## config.mk

```make
export PLATFORM = ihp-sg13g2
export DESIGN_NAME = inst_fetch_ctrl_flat
export DESIGN_NICKNAME = d
export VERILOG_FILES = /design/src/rtl/inst_fetch_ctrl_if.sv /design/src/rtl/inst_fetch_ctrl.sv /design/src/flat_wrapper.sv
export SDC_FILE = /design/constraint.sdc
export NUM_CORES = 1
export LEC_CHECK = 0
export BUFFER_PORTS_ARGS = -buffer_cell sg13g2_buf_1
export CAP_MARGIN = 20
export CORE_UTILIZATION = 40
export DETAILED_ROUTE_END_ITERATION = 12
export PLACE_DENSITY = 0.68
export REMOVE_ABC_BUFFERS = 1
export SYNTH_ARGS = -nofsm -noshare
export SYNTH_HDL_FRONTEND = slang
export SYNTH_SLANG_ARGS = --single-unit
```

## constraint.sdc

```tcl
create_clock -name clk -period 3.3 [get_ports clk]
set_clock_uncertainty 0.05 [all_clocks]
set_input_delay 0.99 -clock clk [delete_from_list [all_inputs] [get_ports clk]]
set_output_delay 0.99 -clock clk [all_outputs]
set_load 0.05 [all_outputs]
```

## src/rtl/inst_fetch_ctrl_if.sv

```systemverilog
// Fetch-side bus: instruction memory port, decode handshake, redirect input and status.
interface inst_fetch_ctrl_if;
    logic [7:0]  instAddr;
    logic [31:0] instruction;
    logic        fetchValid;
    logic        fetchReady;
    logic [31:0] fetchInst;
    logic [7:0]  fetchPc;
    logic        redirectValid;
    logic [7:0]  redirectTarget;
    logic        alignErr;
    logic        halted;

    modport master (
        output instAddr, fetchValid, fetchInst, fetchPc, alignErr, halted,
        input  instruction, fetchReady, redirectValid, redirectTarget
    );

    modport slave (
        input  instAddr, fetchValid, fetchInst, fetchPc, alignErr, halted,
        output instruction, fetchReady, redirectValid, redirectTarget
    );
endinterface

```

## src/rtl/inst_fetch_ctrl.sv

```systemverilog
// Fetch sequencer: owns the PC, registers memory words into a one-entry
// valid/ready stage, and handles redirects, halt word and end-of-program.
module inst_fetch_ctrl #(
    parameter logic [7:0]  RESET_PC  = 8'd0,
    parameter logic [7:0]  PC_LIMIT  = 8'd124,
    parameter logic [31:0] HALT_WORD = 32'hFFFF_FFFF
) (
    input logic             clk,
    input logic             rst_n,
    inst_fetch_ctrl_if.master bus
);
    typedef enum logic [1:0] {IDLE, RUN, HALT} state_t;

    state_t      state, stateNext;
    logic [7:0]  pc, pcNext;
    logic        fetchValid;
    logic [31:0] fetchInst;
    logic [7:0]  fetchPc;
    logic        alignErr;
    logic        halted;

    logic        load;
    logic        redirAcc;
    logic        stopFetch;
    logic [7:0]  alignedTgt;

    always_comb begin
        redirAcc   = bus.redirectValid && (state != IDLE);
        alignedTgt = bus.redirectTarget & 8'hFC;
        load       = (state == RUN) && !bus.redirectValid && (!fetchValid || bus.fetchReady);
        stopFetch  = (pc == PC_LIMIT) || (bus.instruction == HALT_WORD);
    end

    // Redirect outranks everything; a load of the last/halt word parks the PC.
    always_comb begin
        stateNext = state;
        pcNext    = pc;
        if (state == IDLE) begin
            stateNext = RUN;
        end else if (redirAcc) begin
            pcNext    = alignedTgt;
            stateNext = (alignedTgt <= PC_LIMIT) ? RUN : HALT;
        end else if (load) begin
            if (stopFetch) stateNext = HALT;
            else           pcNext    = pc + 8'd4;
        end
    end

    always_ff @(posedge clk or negedge rst_n) begin
        if (!rst_n) begin
            state <= IDLE;
            pc    <= RESET_PC;
        end else begin
            state <= stateNext;
            pc    <= pcNext;
        end
    end

    always_ff @(posedge clk or negedge rst_n) begin
        if (!rst_n) begin
            fetchValid <= 1'b0;
            fetchInst  <= '0;
            fetchPc    <= '0;
            alignErr   <= 1'b0;
            halted     <= 1'b0;
        end else begin
            alignErr <= redirAcc && (bus.redirectTarget[1:0] != 2'b00);
            halted   <= (stateNext == HALT);
            if (redirAcc) begin
                fetchValid <= 1'b0;
            end else if (load) begin
                fetchValid <= 1'b1;
                fetchInst  <= bus.instruction;
                fetchPc    <= pc;
            end else if (fetchValid && bus.fetchReady) begin
                fetchValid <= 1'b0;
            end
        end
    end

    assign bus.instAddr   = pc;
    assign bus.fetchValid = fetchValid;
    assign bus.fetchInst  = fetchInst;
    assign bus.fetchPc    = fetchPc;
    assign bus.alignErr   = alignErr;
    assign bus.halted     = halted;
endmodule
```

## src/flat_wrapper.sv

```systemverilog
// flat-port wrapper written by rule: the top's interface ports become plain ports
module inst_fetch_ctrl_flat 
#(
    parameter logic [7:0]  RESET_PC  = 8'd0,
    parameter logic [7:0]  PC_LIMIT  = 8'd124,
    parameter logic [31:0] HALT_WORD = 32'hFFFF_FFFF
)
  (clk, rst_n, bus_instAddr, bus_fetchValid, bus_fetchInst, bus_fetchPc, bus_alignErr, bus_halted, bus_instruction, bus_fetchReady, bus_redirectValid, bus_redirectTarget);
  inst_fetch_ctrl_if bus_i ();
  input logic clk;
  input logic rst_n;
  output wire logic [$bits(bus_i.instAddr)-1:0] bus_instAddr;
  output wire logic [$bits(bus_i.fetchValid)-1:0] bus_fetchValid;
  output wire logic [$bits(bus_i.fetchInst)-1:0] bus_fetchInst;
  output wire logic [$bits(bus_i.fetchPc)-1:0] bus_fetchPc;
  output wire logic [$bits(bus_i.alignErr)-1:0] bus_alignErr;
  output wire logic [$bits(bus_i.halted)-1:0] bus_halted;
  input wire logic [$bits(bus_i.instruction)-1:0] bus_instruction;
  input wire logic [$bits(bus_i.fetchReady)-1:0] bus_fetchReady;
  input wire logic [$bits(bus_i.redirectValid)-1:0] bus_redirectValid;
  input wire logic [$bits(bus_i.redirectTarget)-1:0] bus_redirectTarget;
  assign bus_instAddr = bus_i.instAddr;
  assign bus_fetchValid = bus_i.fetchValid;
  assign bus_fetchInst = bus_i.fetchInst;
  assign bus_fetchPc = bus_i.fetchPc;
  assign bus_alignErr = bus_i.alignErr;
  assign bus_halted = bus_i.halted;
  assign bus_i.instruction = bus_instruction;
  assign bus_i.fetchReady = bus_fetchReady;
  assign bus_i.redirectValid = bus_redirectValid;
  assign bus_i.redirectTarget = bus_redirectTarget;
  inst_fetch_ctrl #(.RESET_PC(RESET_PC), .PC_LIMIT(PC_LIMIT), .HALT_WORD(HALT_WORD)) u_core (.clk(clk), .rst_n(rst_n), .bus(bus_i));
endmodule
```

==> results of run 1 <==
## cells by family after synthesis
logic type / after synthesis
DFF: 49
muxes: 36
AOI/OAI and AO/OA: 18
buffers and inverters: 16
xor gates and xnor gates: 1
other: 1
and+or+nand+nor: 49
## through the flow
step	instance area, um2	hold slack (ns)	total power [mW]	instances
final	4720	0.235	2.30	282
after global routing	4720	0.267	2.40	282
after CTS	4720	0.240	2.32	282
after detailed placement	4560	0.227	2.08	266
after global placement	4560	0.221	2.08	266
after floorplan	3800	0.297	1.86	162
## critical path: cells and delay by family
family	cells	cell delay (ns)
muxes	1	0.21
and+or+nand+nor	2	0.23
buffers and inverters	4	0.77
## flip-flops by register name, indices dropped and copies added (netlist names)
| signal | cells |
|---|---|
| u_core.bus.alignErr | 1 |
| u_core.bus.fetchInst | 32 |
| u_core.bus.fetchPc | 6 |
| u_core.bus.fetchValid | 1 |
| u_core.bus.halted | 1 |
| u_core.bus.instAddr | 6 |
| u_core.state | 2 |
## power groups by stage
stage	clock, mW	sequential [mW]	combinational (mW)
6_report	0.238	1.25	0.812
5_1_grt	0.267	1.27	0.860
4_1_cts	0.244	1.25	0.822
3_5_place_dp	0	1.26	0.820
3_3_place_gp	0	1.26	0.813
2_1_floorplan	0	1.66	0.191
## layout by cell type (no fill, tap or decap)
cell type and count:
buf_1 104, dfrbpq_1 49, mux2_1 36, inv_1 12
nand4_1 9, nand2_1 9, buf_4 9, a21oi_1 6
o21ai_1 6, nand3_1 5, nor3_1 4, nand2b_1 4
nor2_1 4, tielo 4, and2_1 3, a21o_1 3
nand3b_1 3, nor4_2 2, and4_1 2, a22oi_1 2
nor2b_1 2, nand2b_2 1, or3_1 1, a221oi_1 1
xnor2_1 1
## cell usage after synthesis, drive strengths merged (2+ instances only)
cell type	n	area, um2
mux2	36	653
nor3	4	36.3
and2	3	27.2
nor2	4	29.0
nand4	9	98.0
a22oi	2	21.7
a21oi	6	54.4
a21o	3	38.1
buf	11	94.3
nand2b	5	50.8
dfrbpq	49	2400
nand2	9	65.3
inv	5	27.2
nor2b	2	18.1
and4	2	29.0
nand3b	3	38.1
nor4	2	43.5
nand3	5	45.4
o21ai	6	54.4
## final cells by class
| cell class | count | area [um2] | share of cell area |
|---|---|---|---|
| inverters | 5 | 27.2 | 0.00576 |
| tie cells | 4 | 29.0 | 0.00614 |
| clock buffers | 9 | 131 | 0.0276 |
| flip-flops and latches | 49 | 2400 | 0.508 |
| multi-input cells | 104 | 1340 | 0.285 |
| repair buffers | 104 | 755 | 0.160 |
| clock inverters | 7 | 38.1 | 0.00806 |
## worst min path at each step
stage / cells past startpoint / slack, ns / to
3_5_place_dp: 2 / 0.23 / u_core.bus.fetchPc[3]
5_1_grt: 2 / 0.27 / u_core.bus.fetchPc[3]
6_report: 2 / 0.23 / u_core.bus.fetchPc[3]
3_3_place_gp: 2 / 0.22 / u_core.bus.fetchPc[3]
2_1_floorplan: 2 / 0.30 / u_core.state[1]
4_1_cts: 2 / 0.24 / u_core.bus.fetchPc[3]
## layer usage
| metal | part of all wire | wire length (um) | track usage |
|---|---|---|---|
| Metal2 | 0.48 | 3790 | 0.139 |
| Metal3 | 0.51 | 4040 | 0.108 |
| Metal4 | 0.0032 | 25 | 0 |
| Metal5 | 0 | 0 | 0 |
==> summary.md, run 1 <==
| Metric | Value |
|---|---|
| Slowest cell on the critical path | `buf_1` |
| Num CTS Buffers | `9` |
| Pwr Density | `486 nW/um2` |
| Post-DP HPWL | `around 6600 um` |
| Diode count | `0` |
| CP Launch Type | `input port` |
| Total wire length after detailed routing | `7850 um` |
| Sink Count | `49` |
| Initial antenna violation count | `0` |
| PortBufs | `90` |
| Share of layout cells above drive strength 1 | `0.0426` |
| Worst slack, placed | `around 0.93 ns` |
| Seq pwr share | `0.543` |
| Per-cell routed wire length | `27.8 um` |
| Clock tree buffer depth | `2` |
| R2R setup slack | `1.75 ns` |
| Post-route ant nets | `0` |
| Final setup violating endpoints | `0` |
| Final Hold Fails | `0` |
| CTS Hold Bufs | `0` |
| Gr ovfl total | `0` |
| Die W | `approximately 130 um` |
| Die Ht | `between 100 and 150 um` |
| Average cell area after synthesis | `around 23 um2` |
| Sequential share of the synthesized area | `0.620` |
| Crit Path Max Fanout | `8` |
| Vias in the first global route | `1786` |
| Reg2Reg Depth | `6` |
| DRC | `0` |
| Cell-internal power | `1.49 mW` |
| Router iterations before antenna repair | `4` |
| Max cap viols | `0` |
| CTS tree | `done` |
| Die ar. | `17800 um2` |
| Yosys warns | `1` |
| Synthesis-to-layout area growth | `22.0%` |
| Final GP Congestion | `about 0.54` |
| Post-synth cell types | `26` |
| HP Start | `u_core.bus.fetchPc[3]` |
| Unrepaired setup endpoints after global routing | `no` |
| Worst setup path endpoint | `u_core.bus.fetchInst[29]` |
| Worst setup path startpoint | `bus_redirectValid` |
| Final max-slew violation count | `0` |
| Initial drt markers | `44` |
| CP endpoint kind | `register` |
| Max-fanout violation count | `0` |
| Hold crit path type | `reg -> reg` |
| Switching Fraction | `0.353` |
| Cell count after synthesis | `170` |
| Via density | `5.60` |
| Worst Tran Pin Value | `between 0.5 and 0.6 ns` |
| Setup tns final | `0 ns` |
| H-Tree Depth | `3` |
| Leakage | `307 nW` |
| Post-CTS Repair Setup Buffers | `0` |
| Final critical-path setup slack | `1.17 ns` |
| Min cycle time layout | `2.13 ns` |
| I/O pins | `95` |
| Dominant synthesized flop cell | `dfrbpq_1` |
| Setup CP Type | `in -> reg` |
| Psw | `0.810 mW` |
| Via count | `around 1600` |
| Tap Count | `0` |
| Post-synthesis xor/xnor area fraction | `0.00375` |
| Clock Latency Late Sink | `0.23 ns` |
| Core footprint | `9250 um2` |
| Clk pwr share | `0.104` |
| Worst slew margin relative to its limit | `0.780` |
| Starting density of the core | `0.419` |
| Clk root buf | `buf_4` |
| Period utilization | `0.646` |
| R2r startpoint | `u_core.bus.fetchValid` |
| Outcome | `finished, final reports clean` |
| Comb pwr share | `0.354` |
| Fillers | `526` |
| Compound-Gate Fraction of Synth Area | `0.0473` |
| Flop and latch count out of synthesis | `around 50` |
| Largest stage delay on the critical path | `0.24 ns` |
| Total GRT Usage | `0.0612` |
| Crit-path most repeated cell | `buf_1` |
| Largest net degree at the start of global routing | `9` |
| Max IR drop VDD | `a little under 3 mV` |
| Syn Std Cell Area | `3870 um2` |
| Multiplexer area fraction after synthesis | `0.169` |
| RR Endpoint | `u_core.bus.fetchInst[29]` |
| Layout Nets | `321` |
| Post-layout util | `0.511` |
| WP data required | `3.36 ns` |
| FMAX | `469 MHz` |
| Row cnt | `25` |
| Critical-path cell list | `buf_1, nand2b_2, or3_1, buf_1, buf_1, buf_1, mux2_1` |
| Main combinational cell family by area after synthesis | `multiplexers` |
| Worst Path Arrival | `about 2.2 ns` |
| Post-cts sizing count | `0` |
| Reg clk slew, reported paths | `roughly 0.050 ns` |
| Simple-gate share of the synthesized area | `0.127` |
| First-pass GRT wire length | `11900 um` |
(Power assumes the default switching activity.)
==> run 2, diff against run 1 <==
==> constraint.sdc (replaced) <==
create_clock -name clk -period 2.1 [get_ports clk]
set_clock_uncertainty 0.05 [all_clocks]
set_input_delay 0.63 -clock clk [delete_from_list [all_inputs] [get_ports clk]]
set_output_delay 0.63 -clock clk [all_outputs]
set_load 0.05 [all_outputs]
==> run 2 against run 1 <==
Net effect: power is 57% higher; combinational power is 58% higher; global-route usage is 0.21 points higher; die area stayed put; worst setup slack worse by 0.72 ns; critical path type unchanged; highest routed layer unchanged.
==> summary.md, run 2 (synthesis gave the netlist of run 1 again) <==
| Metric | Value |
|---|---|
| Final Hold Fails | `0` |
| Router iterations before antenna repair | `4` |
| Die W | `133 um` |
| Outcome | `finished, final reports clean` |
| Starting density of the core | `0.419` |
| Unrepaired setup endpoints after global routing | `no` |
| Setup tns final | `0 ns` |
| Core footprint | `9250 um2` |
| Tap Count | `0` |
| Max IR drop VDD | `6.40 mV` |
| Diode count | `0` |
| Crit Path Max Fanout | `8` |
| Worst slack, placed | `0.213 ns` |
| I/O pins | `95` |
| Post-layout util | `0.513` |
| Final critical-path setup slack | `0.451 ns` |
| First-pass GRT wire length | `12000 um` |
| Reg clk slew, reported paths | `about 0.05 ns` |
| Per-cell routed wire length | `~28 um` |
| R2R setup slack | `0.75 ns` |
| Most frequent cells in the layout | `104 x buf_1, 49 x dfrbpq_1, 36 x mux2_1, 12 x inv_1` |
| Period utilization | `0.785` |
| PortBufs | `90` |
| Post-cts sizing count | `0` |
| Share of layout cells above drive strength 1 | `0.0493` |
| Final Power | `3.61 mW` |
| Gr ovfl total | `0` |
| Setup CP Type | `in -> reg` |
| Clk root buf | `buf_4` |
| Biggest register | `u_core.bus.fetchInst` |
| Final max-slew violation count | `0` |
| CTS tree | `done` |
| Clock tree buffer depth | `2` |
| Synthesis-to-layout area growth | `22.4%` |
| Post-route ant nets | `0` |
| Pwr Density | `~760 nW/um2` |
| Largest net degree at the start of global routing | `9` |
| Final GP Congestion | `0.543` |
| Worst Tran Pin Value | `0.463 ns` |
| Max FFs per register | `32` |
| Critical-path cell list | `buf_1, nand2b_2, or3_1, a221oi_1, a21oi_1, mux2_1` |
| Initial antenna violation count | `0` |
| Sink Count | `just under 50` |
| DRC | `0` |
| Row cnt | `25` |
| Hold crit path type | `reg -> reg` |
| Via count | `1632` |
| Worst setup path endpoint | `u_core.bus.instAddr[7]` |
| Worst path buffer plus inverter count | `1` |
| Most common cell after layout, fill and taps aside | `buf_1` |
| Final setup violating endpoints | `0` |
| Min cycle time layout | `1.65 ns` |
| Worst setup path startpoint | `bus_redirectValid` |
| CTS Hold Bufs | `0` |
| Placed insts | `268` |
| WP data required | `2.17 ns` |
| R2r startpoint | `u_core.state[0]` |
| Worst slew margin relative to its limit | `0.815` |
| Via density | `around 5.7` |
| CP delay by family, top | `compound AO/OA/AOI/OAI gates` |
| Max cap viols | `0` |
| Num CTS Buffers | `9` |
| CP endpoint kind | `register` |
| FMAX | `607 MHz` |
| Post-CTS Repair Setup Buffers | `0` |
| CP Launch Type | `input port` |
| Die ar. | `around 18000 um2` |
| Initial drt markers | `96` |
| Leakage | `about 300 nW` |
| Total wire length after detailed routing | `~7900 um` |
| Vias in the first global route | `1800` |
| Worst Path Arrival | `1.72 ns` |
| RR Endpoint | `u_core.bus.instAddr[7]` |
| CP Depth | `6` |
| Max-fanout violation count | `0` |
| Layout Nets | `between 300 and 400` |
| Post-DP HPWL | `6560 um` |
| Final Non-Filler Cells | `284` |
| Slowest cell on the critical path | `a221oi_1` |
| Largest stage delay on the critical path | `approximately 0.33 ns` |
| Die Ht | `133 um` |
| Reg2Reg Depth | `5` |
| H-Tree Depth | `3` |
| Total GRT Usage | `0.0633` |
| Clock Latency Late Sink | `between 0.2 and 0.25 ns` |
run 2: changes by cell type in the layout (fill, tap and decap cells not counted):
cell / previous run / this run
buf_2: 0 / 2
run 2: report_power, final:
group | total [mW] | switching (mW) | internal, mW
Combinational | 1.28 | 0.927 | 0.358
Clock | 0.376 | 0.208 | 0.168
Sequential | 1.95 | 0.143 | 1.81
Total | 3.61 | 1.28 | 2.34
run 2: cell type report:
class	count	area, um2
multi-input combinational	104	1340
inverter	5	27.2
clock buffer	9	131
timing repair buffer	106	773
sequential	49	2400
clock inverter	7	38.1
fill	540	4510
tie	4	29.0
run 2: how the worst min path moves through the flow:
stage | start | end | slack [ns] | cells past startpoint
after detailed placement | u_core.bus.fetchPc[3] | u_core.bus.fetchPc[3] | 0.23 | 2
final | u_core.bus.fetchPc[3] | u_core.bus.fetchPc[3] | 0.23 | 2
after global placement | u_core.bus.fetchPc[3] | u_core.bus.fetchPc[3] | 0.23 | 2
after CTS | u_core.bus.fetchPc[3] | u_core.bus.fetchPc[3] | 0.24 | 2
after floorplan | u_core.state[1] | u_core.state[1] | 0.30 | 2
after global routing | u_core.bus.fetchPc[7] | u_core.bus.fetchPc[7] | 0.26 | 2
run 2: through the flow:
stage	hold WS (ns)	instance area (um2)
after floorplan	0.297	3800
after global placement	0.225	4570
after detailed placement	0.226	4570
after CTS	0.240	4740
after global routing	0.263	4740
final	0.235	4740
run 2: routing by layer:
metal | global-route usage | routed length, um | part of all wire
Metal5 | 0 | 0 | 0
Metal4 | 0 | 37 | 0.0047
Metal3 | 0.111 | 4170 | 0.53
Metal2 | 0.146 | 3690 | 0.47
run 2: tightest hold or removal path: stages, from the launching register on:
cell,delay (ns)
dfrbpq_1,0.18
nand2_1,0.03
o21ai_1,0.04
==> run 3, diff against run 2 <==
==> constraint.sdc (replaced) <==
create_clock -name clk -period 1.7 [get_ports clk]
set_clock_uncertainty 0.05 [all_clocks]
set_input_delay 0.51 -clock clk [delete_from_list [all_inputs] [get_ports clk]]
set_output_delay 0.51 -clock clk [all_outputs]
set_load 0.05 [all_outputs]
==> run 3 against run 2 <==
Net effect: sequential share of layout area shrank 0.52 points; flip-flop and latch count stayed put; register-to-register slack lost 0.40 ns; clock power grew 23%; combinational power rose by 25%; global-route usage is 0.086 points higher; largest cell class unchanged; highest routed layer unchanged.
==> summary.md, run 3 (synthesis gave the netlist of run 1 again) <==
| Metric | Value |
|---|---|
| Outcome | `finished, final reports clean` |
| Biggest register | `u_core.bus.fetchInst` |
| Crit Path Max Fanout | `8` |
| Clk root buf | `buf_4` |
| FMAX | `between 600 and 700 MHz` |
| Hold crit path type | `reg -> reg` |
| Post-layout util | `0.518` |
| Share of layout cells above drive strength 1 | `0.0590` |
| Unrepaired setup endpoints after global routing | `no` |
| Psw | `~1.6 mW` |
| PortBufs | `90` |
| Num CTS Buffers | `9` |
| Hold depth | `2` |
| Max IR drop VDD | `~4.5 mV` |
| CP Launch Type | `input port` |
| CTS tree | `done` |
| Worst slew margin relative to its limit | `0.803` |
| RR Endpoint | `u_core.bus.instAddr[7]` |
| Final max-slew violation count | `0` |
| First-pass GRT wire length | `12400 um` |
| Via count | `1648` |
| I/O pins | `between 90 and 100` |
| DRC | `0` |
| Clock tree buffer depth | `2` |
| Post-CTS Repair Setup Buffers | `0` |
| Die W | `approximately 130 um` |
| Gr ovfl total | `0` |
| Period utilization | `0.865` |
| Clock Latency Late Sink | `0.24 ns` |
| CP endpoint kind | `register` |
| Diode count | `0` |
| Initial drt markers | `between 90 and 100` |
| R2r startpoint | `u_core.bus.instAddr[2]` |
| Critical-path cell list | `buf_1, nand4_1, nor4_2, a221oi_1, xnor2_1, o21ai_1` |
| Reg clk slew, reported paths | `0.05 ns` |
| Final Hold Fails | `0` |
| Max cap viols | `0` |
| Final GP Congestion | `around 0.53` |
| Cell-internal power | `about 2.9 mW` |
| Leakage | `303 nW` |
| Most frequent cells in the layout | `105 x buf_1, 49 x dfrbpq_1, 36 x mux2_1, 12 x inv_1` |
| Per-cell routed wire length | `28.0 um` |
| Reg2Reg Depth | `5` |
| Synthesis-to-layout area growth | `23.7%` |
| Largest net degree at the start of global routing | `9` |
| Starting density of the core | `0.419` |
| Seq pwr share | `0.539` |
| CP delay by family, top | `simple AND/OR/NAND/NOR gates` |
| R2R setup slack | `0.35 ns` |
| Min Hold Slack | `0.240 ns` |
| Die Ht | `133 um` |
| Worst Path Arrival | `approximately 1.5 ns` |
| Clk pwr share | `0.103` |
| Post-cts sizing count | `0` |
| Switching Fraction | `0.355` |
| Min cycle time layout | `1.47 ns` |
| Setup CP Type | `in -> reg` |
| WP data required | `1.76 ns` |
| Worst path buffer plus inverter count | `1` |
| Final setup violating endpoints | `0` |
| Initial antenna violation count | `0` |
| Router iterations before antenna repair | `6` |
| Final instance area | `4790 um2` |
| Core footprint | `9250 um2` |
| Worst Tran Pin Value | `0.495 ns` |
| Max-fanout violation count | `0` |
| Layout Nets | `327` |
| Sink Count | `49` |
| Pwr Density | `about 940 nW/um2` |
| Placement Cell Area | `4620 um2` |
| Max FFs per register | `32` |
| Most common cell after layout, fill and taps aside | `buf_1` |
| Die ar. | `around 18000 um2` |
| Worst setup path endpoint | `u_core.bus.instAddr[2]` |
| CTS Hold Bufs | `0` |
| Slowest cell on the critical path | `a221oi_1` |
| Post-DP HPWL | `6590 um` |
| H-Tree Depth | `3` |
| Comb pwr share | `0.358` |
| Post-route ant nets | `0` |
| Via density | `around 5.7` |
| Tap Count | `0` |
| Vias in the first global route | `about 1900` |
| Worst setup path startpoint | `bus_instruction[3]` |
| Total GRT Usage | `0.0641` |
| Largest stage delay on the critical path | `roughly 0.29 ns` |
| Row cnt | `25` |
| Final Power | `~4.5 mW` |
| Total wire length after detailed routing | `8060 um` |
| CP Depth | `6` |
-- run 3: metal layers --
metal   global-route usage  vias to the layer above  wire, um
Metal1                   -                      874         -
Metal2               0.148                      759      3890
Metal3               0.112                       15      4100
Metal4                   0                        0        76
Metal5                   0                        -         0
-- run 3: area by class of cell --
class                   count  area (um2)
tie cells                   4        29.0
clock buffers               9         131
fillers                   521        4460
clock inverters             7        38.1
flip-flops and latches     49        2400
inverters                   5        27.2
repair buffers            110         822
multi-input cells         104        1340
-- run 3: power by group through the flow --
| stage | Combinational, mW | Sequential [mW] | Clock (mW) |
|---|---|---|---|
| final | 1.60 | 2.42 | 0.464 |
| after detailed placement | 1.61 | 2.44 | 0 |
| after global placement | 1.61 | 2.43 | 0 |
| after global routing | 1.70 | 2.46 | 0.520 |
| after floorplan | 0.371 | 3.23 | 0 |
| after CTS | 1.62 | 2.42 | 0.478 |
-- run 3: how the worst min path moves through the flow --
stage / start / end / slack (ns)
final: u_core.bus.fetchPc[4] / u_core.bus.fetchPc[4] / 0.24
after global routing: u_core.bus.fetchPc[4] / u_core.bus.fetchPc[4] / 0.26
after CTS: u_core.bus.fetchPc[4] / u_core.bus.fetchPc[4] / 0.24
after detailed placement: u_core.bus.fetchPc[4] / u_core.bus.fetchPc[4] / 0.23
after global placement: u_core.bus.fetchPc[7] / u_core.bus.fetchPc[7] / 0.22
after floorplan: u_core.state[1] / u_core.state[1] / 0.30
-- run 3: per-stage QoR --
| step | std cells | setup WS (ns) | setup TNS [ns] |
|---|---|---|---|
| 4_1_cts | 288 | 0.199 | 0 |
| 3_3_place_gp | 272 | 0.0311 | 0 |
| 2_1_floorplan | 162 | -0.394 | -2.68 |
| 3_5_place_dp | 272 | -0.0494 | -0.122 |
| 6_report | 288 | 0.229 | 0 |
| 5_1_grt | 288 | 0.0671 | 0 |
-- run 3: worst reg2reg max path, stage by stage (launching register included) --
cell and delay, ns:
dfrbpq_1 0.25, and4_1 0.12, and2_1 0.10, a221oi_1 0.42
a21oi_1 0.17, mux2_1 0.14
